## config.mk

```make
export PLATFORM = ihp-sg13g2
export DESIGN_NAME = medium_buffer_reader
export DESIGN_NICKNAME = d
export VERILOG_FILES = /design/src/rtl/medium_buffer_reader_pkg.sv /design/src/rtl/medium_skid_queue.sv /design/src/rtl/medium_buffer_reader.sv
export SDC_FILE = /design/constraint.sdc
export NUM_CORES = 1
export LEC_CHECK = 0
export BUFFER_PORTS_ARGS = -buffer_cell sg13g2_buf_4
export CORE_AREA = 18 18 86 89
export CTS_BUF_LIST = sg13g2_buf_4 sg13g2_buf_8
export DETAILED_ROUTE_END_ITERATION = 6
export DIE_AREA = 0 0 104 107
export PLACE_DENSITY_LB_ADDON = 0.15
export SLEW_MARGIN = 20
export SYNTH_ARGS = -nofsm -noshare
export SYNTH_HDL_FRONTEND = slang
export SYNTH_HIERARCHICAL = 1
export SYNTH_SLANG_ARGS = --single-unit
```

## constraint.sdc

```tcl
create_clock -name clk -period 1.8 [get_ports clk]
set_clock_uncertainty 0.1 [all_clocks]
set_input_delay 0.27 -clock clk [delete_from_list [all_inputs] [get_ports clk]]
set_output_delay 0.27 -clock clk [all_outputs]
set_load 0.01 [all_outputs]
```

## src/rtl/medium_buffer_reader_pkg.sv

```systemverilog
// Shared sizing, pointer type and occupancy helper for the buffer read path.
package medium_buffer_reader_pkg;

    localparam int unsigned MBR_DATA_W = 8;
    localparam int unsigned MBR_DEPTH  = 4;
    localparam int unsigned MBR_AW     = 2;
    localparam int unsigned MBR_PW     = MBR_AW + 1;

    // Output queue: two entries, count needs two bits to reach 2.
    localparam int unsigned QDEPTH = 2;
    localparam int unsigned QCNT_W = 2;

    typedef logic [MBR_AW:0] ptr_t;

    // Entries between two wrap-bit pointers.
    function automatic ptr_t occupancy(input ptr_t wr, input ptr_t rd);
        return ptr_t'(wr - rd);
    endfunction

endpackage

```

## src/rtl/medium_skid_queue.sv

```systemverilog
// Two-entry valid/ready output FIFO; the head register drives the stream directly.
module medium_skid_queue
    import medium_buffer_reader_pkg::*;
#(
    parameter int unsigned DATA_W = MBR_DATA_W
) (
    input  logic              clk,
    input  logic              rst,
    input  logic              clear,
    input  logic              push,
    input  logic [DATA_W-1:0] push_data,
    input  logic              pop,
    output logic              out_valid,
    output logic [DATA_W-1:0] out_data,
    output logic [QCNT_W-1:0] count
);

    logic [DATA_W-1:0] tail;
    logic [DATA_W-1:0] head_n;
    logic [DATA_W-1:0] tail_n;
    logic [QCNT_W-1:0] count_n;

    // Next-state: clear wins, then push/pop; a pop with a push lets the head advance.
    always_comb begin
        head_n  = out_data;
        tail_n  = tail;
        count_n = count;
        if (clear) begin
            count_n = '0;
        end else begin
            case ({push, pop})
                2'b10: begin
                    if (count == '0) begin
                        head_n = push_data;
                    end else begin
                        tail_n = push_data;
                    end
                    count_n = count + QCNT_W'(1);
                end
                2'b01: begin
                    head_n  = tail;
                    count_n = count - QCNT_W'(1);
                end
                2'b11: begin
                    if (count == QCNT_W'(1)) begin
                        head_n = push_data;
                    end else begin
                        head_n = tail;
                        tail_n = push_data;
                    end
                end
                default: begin
                end
            endcase
        end
    end

    always_ff @(posedge clk or negedge rst) begin
        if (!rst) begin
            out_data  <= '0;
            tail      <= '0;
            count     <= '0;
            out_valid <= 1'b0;
        end else begin
            out_data  <= head_n;
            tail      <= tail_n;
            count     <= count_n;
            out_valid <= (count_n != '0);
        end
    end

endmodule

```

## src/rtl/medium_buffer_reader.sv

```systemverilog
// Drains the write buffer through a registered-read RAM port onto a valid/ready stream.
module medium_buffer_reader
    import medium_buffer_reader_pkg::*;
#(
    parameter int unsigned DATA_W = MBR_DATA_W,
    parameter int unsigned DEPTH  = MBR_DEPTH,
    parameter int unsigned AW     = MBR_AW
) (
    input  logic              clk,
    input  logic              rst,
    input  logic [AW:0]       wr_ptr,
    input  logic              flush,
    output logic              mem_rd,
    output logic [AW-1:0]     mem_addr,
    input  logic [DATA_W-1:0] mem_data,
    output logic              out_valid,
    input  logic              out_ready,
    output logic [DATA_W-1:0] out_data,
    output logic [AW:0]       rd_ptr,
    output logic              empty,
    output logic              full
);

    localparam int unsigned PW = AW + 1;

    logic [AW:0]       fptr;
    logic              inflight;
    logic [QCNT_W-1:0] qcount;
    logic              pop_c;
    logic              discard_c;
    logic              ret_c;
    logic              issue_c;
    logic [2:0]        pending_c;

    // A return that coincides with flush belongs to the discarded data.
    assign pop_c     = out_valid & out_ready;
    assign discard_c = inflight & flush;
    assign ret_c     = inflight & ~discard_c;

    // Queue slots already committed after this cycle's pop; keeps queue + in-flight <= 2.
    assign pending_c = 3'(qcount) + 3'(inflight) - 3'(pop_c);
    assign issue_c   = rst & (wr_ptr != fptr) & (pending_c < 3'd2) & ~flush;

    assign mem_rd   = issue_c;
    assign mem_addr = fptr[AW-1:0];
    assign empty    = (wr_ptr == rd_ptr);
    assign full     = (occupancy(ptr_t'(wr_ptr), ptr_t'(rd_ptr)) == ptr_t'(DEPTH));

    // Fetch and consumed pointers; flush realigns both to the writer.
    always_ff @(posedge clk or negedge rst) begin
        if (!rst) begin
            fptr     <= '0;
            rd_ptr   <= '0;
            inflight <= 1'b0;
        end else begin
            inflight <= issue_c;
            if (flush) begin
                fptr   <= wr_ptr;
                rd_ptr <= wr_ptr;
            end else begin
                if (issue_c) begin
                    fptr <= fptr + PW'(1);
                end
                if (pop_c) begin
                    rd_ptr <= rd_ptr + PW'(1);
                end
            end
        end
    end

    medium_skid_queue #(
        .DATA_W (DATA_W)
    ) u_queue (
        .clk       (clk),
        .rst       (rst),
        .clear     (flush),
        .push      (ret_c),
        .push_data (mem_data),
        .pop       (pop_c),
        .out_valid (out_valid),
        .out_data  (out_data),
        .count     (qcount)
    );

endmodule

```

* Yosys cells after proc, flatten, opt, wreduce, memory -nomap -nowiden
Cells that the tools add are included.
** Word-level totals
- Bits in registers :: 26
- Input bits :: 15
- Output and inout port bits :: 17
- Word-level logic and storage cells :: 53
** Operators by class
- $add $sub $neg :: 7
- Magnitude comparators :: 1
- Equality and inequality tests :: 10
- Multiplexer cells :: 12
- Bitwise operators :: 8
- Reductions and logical operators :: 8
** Operators with widths (count)
- $mux W8 :: 4
- $pmux W8 S3 :: 1
- $pmux W8 S2 :: 1
- $mux W3 :: 4
- $reduce_bool A2 Y1 :: 4
- $add A3 B1 Y3 const B :: 2
- $and A1 B1 Y1 :: 6
- $eq A2 B1 Y1 const B :: 2
- $eq A2 B2 Y1 const B :: 2
- $ne A2 B2 Y1 const B :: 2
- $pmux W2 S2 :: 1
- $reduce_and A4 Y1 :: 1
- $add A2 B1 Y3 :: 1
- $eq A3 B3 Y1 :: 1
- $eq A3 B3 Y1 const B :: 1
- $lt A3 B2 Y1 const B :: 1
- $ne A3 B3 Y1 :: 1
- $reduce_and A3 Y1 :: 1
- $reduce_bool A3 Y1 :: 1
- $sub A3 B1 Y3 :: 1
- $sub A3 B3 Y3 :: 1
- $add A2 B1 Y2 const B :: 1
- $logic_not A2 Y1 :: 1
- $mux W2 :: 1
- other kinds (3) :: 4

* Depth between registers and ports, before layout
Gate-level depths: netlist of run 1.
- Word-level depth :: 7
- Depth in mapped cells :: 7
- Gate-level depth less buffers :: 6

* Cells and area by module
The synthesis of run 1 kept the hierarchy.
** By module, submodules not included
- medium_skid_queue :: times used 1, cells an instance 68, area each 1618.4 um^2, seq. area each 930.8 um^2
- medium_buffer_reader :: times used 1, cells an instance 58, area each 843.7 um^2, seq. area each 342.9 um^2

* Least setup slack after synthesis of run 1
Ideal clock, no wire load.
- Kind :: input-to-reg
- Start :: input flush
- End :: register u_queue.out_data[0]
- Library setup time :: 0.122 ns
- Arrival :: 1.191 ns
- Required time :: 1.578 ns
- Slack :: 0.387 ns
- Stages :: 7
- Path buffers :: 2
- Cells stage by stage :: buf_1 -> nor2b_1 -> nand2b_2 -> o21ai_1 -> buf_4 -> mux2_1 -> mux2_1
** Between the ends
- Cells in the longest elaborated chain, start to end :: 6
** Ends and longest elaborated chain
- start, declared :: line medium_buffer_reader.sv:12 : input logic flush,
- $and A1 B1 Y1 (*) :: line medium_buffer_reader.sv:37 : assign discard_c = inflight & flush;
- $not A1 Y1 (*) :: line medium_buffer_reader.sv:38 : assign ret_c = inflight & ~discard_c;
- $and A1 B1 Y1 (*) :: line medium_buffer_reader.sv:38
- net ret_c :: line medium_buffer_reader.sv:31 : logic ret_c;
- $eq A2 B2 Y1 or $eq A2 B1 Y1 (tied branches) :: line medium_skid_queue.sv:31 : case ({push, pop})
- $ne A2 B1 Y1 (no source line) or $reduce_bool A3 Y1 (tied branches)
- $reduce_and A3 Y1 (no source line)
- end signal, assigned :: line medium_skid_queue.sv:65 : out_data <= head_n;
- end, declared :: line medium_skid_queue.sv:14 : output logic [DATA_W-1:0] out_data,
Mark *: on every way through the listed nets, which the timed path passes. The rest lies on a longest branch.
A chain may end at the register's enable or synchronous reset.

* Final worst setup path of run 1
- Start :: register u_queue.out_valid
- End :: register u_queue.tail[6]
** Between the ends
- Cells in the longest elaborated chain, start to end :: 4
** Ends and longest elaborated chain
- start, declared :: line medium_skid_queue.sv:13 : output logic out_valid,
- start signal, assigned :: line medium_skid_queue.sv:68 : out_valid <= (count_n != '0);
- $and A1 B1 Y1 (*) :: line medium_buffer_reader.sv:36 : assign pop_c = out_valid & out_ready;
- net pop_c :: line medium_buffer_reader.sv:29 : logic pop_c;
- $eq A2 B2 Y1 :: line medium_skid_queue.sv:31
- $ne A2 B2 Y1 (no source line) or $reduce_bool A2 Y1 (tied branches)
- $reduce_and A4 Y1 (no source line)
- end signal, assigned :: line medium_skid_queue.sv:66 : tail <= tail_n;
- end, declared :: line medium_skid_queue.sv:18 : logic [DATA_W-1:0] tail;
Marked as above.

==> results.md, run 1 <==
* Count leader, synth: dfrbpq_1
* Worst EP required at 1780 ps
* Share of layout cells above drive strength 1 at 22.75%
* Diode count at 0
* Initial antenna violation count at 0
* PD cells at 603.6 mW/mm^2
* HPWL after detailed placement at 3293 um
* Cts hold-fix bufs at 0
* Nets at 182
* Final RePlAce weighted congestion at 0.4886
* Internal Power at 1.435 mW
* DR iter-0 viols at 86
* Switching Share at 20.66%
* Clock share of power at 12.8%
* Die area at 0.01113 mm^2
* Final worst setup slack at 331.6 ps
* Tightest Pin Transition at 478.3 ps
* Clk pin slew, worst setup/hold paths at 50 ps
* Total wire length at 4154 um
* Global route total overflow at 0
* Post-CTS Setup Bufs at 0
* Syn nets at 141
* CP max FO at 8
* Vias in the first global route at 1067
* Clock Path Buffers at 2
* Largest net degree at the start of global routing at 9
* Synth top area share at 51.73%
* Metal3 Track Usage GR at 8.957%
* Max-fanout violation count at 0
* WHS at 120.3 ps
* RSZ-0062 raised after global routing: false
* Synthesized flop and latch total at 26
* Crit share post-route at 81.58%
* Metal4 usage at 0.1831%
* Post-CTS sizing at 0
* Type of the worst setup path: reg2reg
* Maxcap violations at 0
* Static leakage at 120.3 nW
* CTS tree: done
* Syn avg cell area at 19.54 um^2
* Post-synthesis sequential area ratio at 51.73%
* GR Util Metal2 at 14.55%
* Metal4 WL at 78 um
* Fmax at 0.6810 GHz
* Via density per instance at 5.994
* Normalized max-slew margin at 80.92%
* Clock latency on the worst-skew pair at 200 ps
* Max-slew violation count at 0
* Post-Syn Area at 0.002462 mm^2
* Final non-filler cell total at 167
* DRT antenna net count at 0
* Fin. Hold Viols at 0
* Fill cells at 231
* Launching element type of the critical path: flop
* Critical path arrival at 1440 ps
* Total CTS buffers at 5
* Via Count at 1001
* Core area at 0.004605 mm^2
* Main area contributors after synthesis: dfrbpq_1 52%, mux2_1 18%, xnor2_1 3.5%
* DR WL Metal3 at 1847 um
* Hold Path Class: in2reg
* WHS Path Cells at 2
* Dpl cells at 160
* Cells after Synth at 126
* First-pass GRT wire length at 6710 um
* Final setup TNS at 0 ps
* DRC at 0
* I/O Buffers at 31
* VDD IR max at 5.290 mV
* Io pins at 32
* Synth area leader: dfrbpq_1
* GRT Total Usage at 5.710%
* Crit path time final at 1468 ps
* CP Capture Type: flop
* Worst Reg-to-Reg Cells at 6
* Clock root buffer: buf_4
* Top cells by count, synth: 26 x dfrbpq_1, 24 x mux2_1, 9 x a21oi_1, 9 x nor2_1, 8 x inv_1
* Die Wd at 104 um
* # Taps at 0
* Reg power frac at 62.5%
* Initial core utilization at 53.47%
* Status: complete, no violations
* Num Clock Sinks at 26
* Net Sw Power at 373.5 uW
* Yosys warnings at 4
* GRT busiest layer: Metal2
* Detail-routed net length per standard cell at 24.87 um
* Die Ht at 107 um
* # H-tree levels at 2
* Final setup fails at 0
* Area Overhead vs Synth at 21.67%
* Pre-CTS WS at 197.8 ps
* Yosys cell types at 25
* TritonRoute pass-1 iters at 4
* DRT Metal2 WL at 2228 um
* Logic gate share of total power at 24.7%
* Top FF cell, synth: dfrbpq_1
* Rows at 18
-- stage by stage --
step / total power [mW] / area, um^2 / util, %
after floorplan: 1.373 / 2462 / -
after global placement: 1.575 / 2912 / 63.24
after detailed placement: 1.595 / 2912 / 63.24
after CTS: 1.823 / 2996 / 65.05
after global routing: 1.898 / 2996 / 65.05
final: 1.808 / 2996 / 65.05
-- flip-flops by register name, indices dropped and copies added, names as in the netlist --
register           cells
fptr                   3
u_queue/tail           8
u_queue/out_valid      1
inflight               1
rd_ptr                 3
u_queue/out_data       8
u_queue/count          2
-- logic make-up (layout without fill, tap and decap cells) --
logic type      count (synthesis)  after routing  share of synthesized area, %
xor+xnor                       10             10                         5.896
flops                          26             26                         51.73
buf+inv                        14             55                         4.422
compound gates                 19             19                         8.028
mux                            24             24                         17.69
simple gates                   33             33                         12.23
-- routing by layer --
metal   vias up  share of wire [%]
Metal5        -                  0
Metal4        0                1.9
Metal3       18                 44
Metal2      448                 54
Metal1      535                  -
-- final cells by class --
type,instances,area [um^2],share of cell area [%]
Sequential cell,26,1274,42.52
Timing Repair Buffer,40,515.3,17.20
Inverter,8,43.55,1.454
Clock inverter,2,10.89,0.3634
Clock buffer,5,72.58,2.423
Multi-Input combinational cell,86,1080,36.04
-- critical path, cell delays in order, from the launching register on --
cell and delay (ps):
dfrbpq_1 220, nand2_2 70, inv_1 110, xnor2_1 140
nand2_1 70, nand3b_1 400, mux2_1 230
-- power groups by stage --
| stage | combinational [mW] | sequential, mW | clock [mW] |
|---|---|---|---|
| after floorplan | 0.236 | 1.14 | 0 |
| after global placement | 0.440 | 1.14 | 0 |
| after detailed placement | 0.453 | 1.14 | 0 |
| after CTS | 0.455 | 1.13 | 0.235 |
| after global routing | 0.488 | 1.15 | 0.263 |
| final | 0.446 | 1.13 | 0.231 |
-- worst paths after layout --
path,start,to,slack (ps)
setup / recovery,u_queue/out_valid,u_queue/tail[6],330
hold / removal,flush,u_queue/count[1],120
setup reg to reg,u_queue/out_valid,u_queue/tail[6],330
hold reg to reg,u_queue/out_data[6],u_queue/out_data[6],220
max in group asynchronous,rst,u_queue/out_data[6],960
min in group asynchronous,rst,u_queue/out_data[2],170
-- placed cells by master, fill, tap and decap left out, drive strengths merged, types with 4 or more instances in the layout --
cell type   n
a21oi       9
buf        45
dfrbpq     26
inv        10
mux2       24
nand2       4
nor2        9
nor2b       6
or2         4
xnor2       6
xor2        4
Note: power is estimated with default switching activity, not from simulation.
==> inputs of run 2 (changes only) <==
Settings changed: CORE_AREA 18 18 86 89 to 18 18 90 93, DIE_AREA 0 0 104 107 to 0 0 108 111.
Clock period 1.8 ns to 1.2 ns, I/O delays scaled along.
==> results.md, run 2 (synthesis gave the netlist of run 1 again) <==
* Regs by FF count: u_queue/out_data x8, u_queue/tail x8
* Rows at 19
* WHS at 77.44 ps
* Initial antenna violation count at 0
* DRC at 0
* Global route total overflow at 0
* PD cells at 878.5 mW/mm^2
* DR iter-0 viols at 82
* Final worst setup slack at 20.69 ps
* Status: complete, no violations
* Post-DP Area at 0.003001 mm^2
* Normalized max-slew margin at 90.75%
* Io pins at 32
* Crit path time final at 1179 ps
* Max-fanout violation count at 0
* Final Cell Area at 0.003163 mm^2
* VDD IR max at 10.93 mV
* Critical path arrival at 900 ps
* Design Power at 2.778 mW
* Final RePlAce weighted congestion at 0.4960
* Layout Utilization at 61.57%
* Largest net degree at the start of global routing at 9
* Launching element type of the critical path: flop
* Commonest non-fill, non-tap cell in the layout: buf_4
* CP Capture Type: primary output
* Static leakage at 145.3 nW
* Total CTS buffers at 5
* Total wire length at 4364 um
* RSZ-0062 raised after global routing: true
* CP max FO at 3
* Die Ht at 111 um
* Max-slew violation count at 0
* Worst EP required at 920 ps
* HPWL after detailed placement at 3405 um
* I/O Buffers at 31
* DRT antenna net count at 0
* Multi-input logic area at 0.001090 mm^2
* Detail-routed net length per standard cell at 24.38 um
* Clock root buffer: buf_4
* # H-tree levels at 2
* Clock latency on the worst-skew pair at 200 ps
* Crit share post-route at 98.28%
* R2R Path Start: inflight
* Core area at 0.005137 mm^2
* CTS tree: done
* # Taps at 0
* GRT Total Usage at 5.632%
* Via density per instance at 5.983
* Num Clock Sinks at 26
* Worst Hold Launch: wr_ptr[1]
* Maxcap violations at 0
* Most frequent cells in the layout: 35 x buf_4, 24 x mux2_1, 21 x dfrbpq_1
* Final non-filler cell total at 179
* Die Wd at 108 um
* Fmax at 0.8480 GHz
* Final setup fails at 0
* Tightest Pin Transition at 231.9 ps
* Dpl cells at 165
* Type of the worst setup path: reg2out
* Fin. Hold Viols at 0
* Nets at 194
* Die area at 0.01199 mm^2
* Area Overhead vs Synth at 28.45%
* Share of layout cells above drive strength 1 at 27.93%
* Via Count at 1071
* TritonRoute pass-1 iters at 4
* Register area at 0.001283 mm^2
* Hold Path Class: in2reg
* Final setup TNS at 0 ps
* First-pass GRT wire length at 7387 um
* Crit. Startpoint: u_queue/out_valid
* Initial core utilization at 47.93%
* Fill cells at 270
* Vias in the first global route at 1145
* Clk pin slew, worst setup/hold paths at 50 ps
* Clock Path Buffers at 2
* Diode count at 0
* Pre-CTS WS at 36.61 ps
## run 2: cell types whose count changed in the layout (fill, tap and decap cells not counted)
cell	previous run	this run
a21oi_1	9	8
nor2b_1	6	5
buf_1	9	17
and2_2	0	1
buf_2	0	1
nor2b_2	0	1
buf_8	0	4
buf_4	36	35
dfrbpq_2	0	5
a21oi_2	0	1
dfrbpq_1	26	21
and2_1	1	0
## run 2: final cells by class
type	count	share of cell area, %
Clock buffer	5	2.295
Sequential cell	26	40.56
Timing Repair Buffer	52	20.94
Multi-Input combinational cell	86	34.48
Clock inverter	2	0.3442
Inverter	8	1.377
## run 2: worst paths after layout
kind,to,slack (ps),cells after the start
max,mem_rd,20,5
min,rd_ptr[1],80,3
max reg2reg,u_queue/out_data[0],30,6
min reg2reg,u_queue/out_data[2],220,1
max in group asynchronous,u_queue/out_data[5],480,3
min in group asynchronous,u_queue/tail[7],220,2
## run 2: per-layer routing
metal | up-vias | wire length (um) | part of all wire (%) | track usage [%]
Metal1 | 563 | - | - | -
Metal2 | 474 | 2313 | 53 | 15.17
Metal3 | 34 | 1904 | 44 | 8.328
Metal4 | 0 | 147 | 3.4 | 0.08177
Metal5 | - | 0 | 0 | 0
## run 2: critical path, cell delays in order, from the launching register on
cell,delay (ps)
dfrbpq_2,200
nand2_2,60
a21o_1,120
a22oi_1,100
and2_2,140
buf_8,80
## run 2: what timing repair did
| item | in CTS | in global routing |
|---|---|---|
| setup buffers | 8 | 1 |
| gates resized for setup | 8 | 0 |
| endpoints found under the setup margin | 1 | 11 |
| pin swaps | 5 | 4 |
| hold buffers | 0 | 0 |
## run 2: power by group
| part | total [mW] | internal (mW) | switching, mW |
|---|---|---|---|
| clock network | 0.352 | 0.159 | 0.192 |
| logic | 0.738 | 0.467 | 0.271 |
| registers | 1.69 | 1.57 | 0.114 |
| total | 2.78 | 2.20 | 0.577 |
==> inputs of run 3 (changes only) <==
Settings changed: CORE_AREA 18 18 90 93 to 18 18 86 89, DIE_AREA 0 0 108 111 to 0 0 104 107.
Clock period 1.2 ns to 1.55 ns, I/O delays scaled along.
==> results.md, run 3 (synthesis gave the netlist of run 1 again) <==
* Status: complete, no violations
* Total CTS buffers at 5
* Fill cells at 224
* Final non-filler cell total at 166
* GRT Total Usage at 5.576%
* Core area at 0.004605 mm^2
* DRC at 0
* Type of the worst setup path: reg2reg
* # Taps at 0
* Maxcap violations at 0
* Clock Path Buffers at 2
* Fin. Hold Viols at 0
* CP max FO at 8
* Post-CTS Setup Bufs at 0
* Die Ht at 107 um
* Normalized max-slew margin at 82.29%
* Total wire length at 4062 um
* Clock root buffer: buf_4
* DRT antenna net count at 0
* Worst EP required at 1530 ps
* DR iter-0 viols at 79
* # H-tree levels at 2
* Area Overhead vs Synth at 21.37%
* Final setup TNS at 0 ps
* Num Clock Sinks at 26
* Static leakage at 122.5 nW
* Regs by FF count: u_queue/out_data x8, u_queue/tail x8
* Multi-input logic area at 0.001080 mm^2
* Clk pin slew, worst setup/hold paths at 50 ps
* Initial core utilization at 53.47%
* Final RePlAce weighted congestion at 0.4889
* Share of layout cells above drive strength 1 at 22.89%
* I/O Buffers at 31
* Crit path time final at 1450 ps
* Dpl cells at 159
* Vias in the first global route at 1062
* Post-CTS sizing at 0
* Hold Path Class: in2reg
* Final setup fails at 0
* Die area at 0.01113 mm^2
* Die Wd at 104 um
* Rows at 18
* Largest net degree at the start of global routing at 9
* Final worst setup slack at 99.94 ps
* Cts hold-fix bufs at 0
* RSZ-0062 raised after global routing: false
* Initial antenna violation count at 0
* Critical path arrival at 1430 ps
* Global route total overflow at 0
* Max-fanout violation count at 0
* Pre-CTS WS at -4.298 ps
* Crit-path cells: nand2_2 > inv_1 > xnor2_1 > nand2_1 > nand3b_1 > mux2_1
* HPWL after detailed placement at 3263 um
* Via Count at 1032
* Max-slew violation count at 0
* Nets at 181
* Layout Utilization at 64.89%
* Diode count at 0
* CTS tree: done
* PD cells at 702.6 mW/mm^2
* Critical Path Slowest Stage Cell: nand3b_1
* Clock latency on the worst-skew pair at 200 ps
* Launching element type of the critical path: flop
* Tightest Pin Transition at 444.0 ps
* Worst path max stage delay at 380 ps
* Io pins at 32
* CP Capture Type: flop
* Via density per instance at 6.217
* Most frequent cells in the layout: 36 x buf_4, 26 x dfrbpq_1, 24 x mux2_1
* Design Power at 2.100 mW
* Register area at 0.001274 mm^2
* Crit share post-route at 93.55%
* VDD IR max at 4.240 mV
* Detail-routed net length per standard cell at 24.47 um
* TritonRoute pass-1 iters at 4
* First-pass GRT wire length at 6681 um
* Fmax at 0.6896 GHz
* Commonest non-fill, non-tap cell in the layout: buf_4
[run 3: cell count changes in the layout (fill, tap and decap cells not counted), sizes merged]
cell  change
buf      -13
[run 3: final timing paths]
check                                          from                   to  slack, ps  cells past startpoint
worst min-delay path                          flush     u_queue/count[1]         80                      2
min in group asynchronous                       rst  u_queue/out_data[4]        140                      1
worst max register to register    u_queue/out_valid      u_queue/tail[7]        100                      6
max in group asynchronous                       rst            rd_ptr[2]        700                      3
worst max-delay path              u_queue/out_valid      u_queue/tail[7]        100                      6
worst min register to register  u_queue/out_data[6]  u_queue/out_data[6]        220                      1
[run 3: worst max-delay path: cells and delay by family (launching register included)]
kind / cells / cell delay (ps)
buffers and inverters: 1 / 120
multiplexers: 1 / 220
XOR/XNOR: 1 / 150
AND/OR/NAND/NOR: 3 / 520
flip-flops: 1 / 220
[run 3: cell type report]
cell class / count / share of cell area [%]
timing repair buffer: 39 / 17.00
inverter: 8 / 1.457
sequential: 26 / 42.62
clock inverter: 2 / 0.3643
multi-input combinational: 86 / 36.13
clock buffer: 5 / 2.429
[run 3: metrics by stage]
| stage | hold slack (ps) | instance area [um^2] |
|---|---|---|
| after floorplan | 188.4 | 2462 |
| after global placement | 208.3 | 2905 |
| after detailed placement | 212.4 | 2905 |
| after CTS | 80.77 | 2988 |
| after global routing | 81.48 | 2988 |
| final | 78.34 | 2988 |
[run 3: where the power goes]
part | switching, mW | total [mW] | internal (mW)
logic | 0.190 | 0.517 | 0.328
clock network | 0.148 | 0.271 | 0.123
registers | 0.0965 | 1.31 | 1.21
total | 0.434 | 2.10 | 1.67
[run 3: metal layers]
metal   global-route usage (%)  wire, um  up-vias
Metal5                       0         0        -
Metal4                  0.1831       150        0
Metal3                   8.303      1762       38
Metal2                   14.83      2149      458
Metal1                       -         -      536
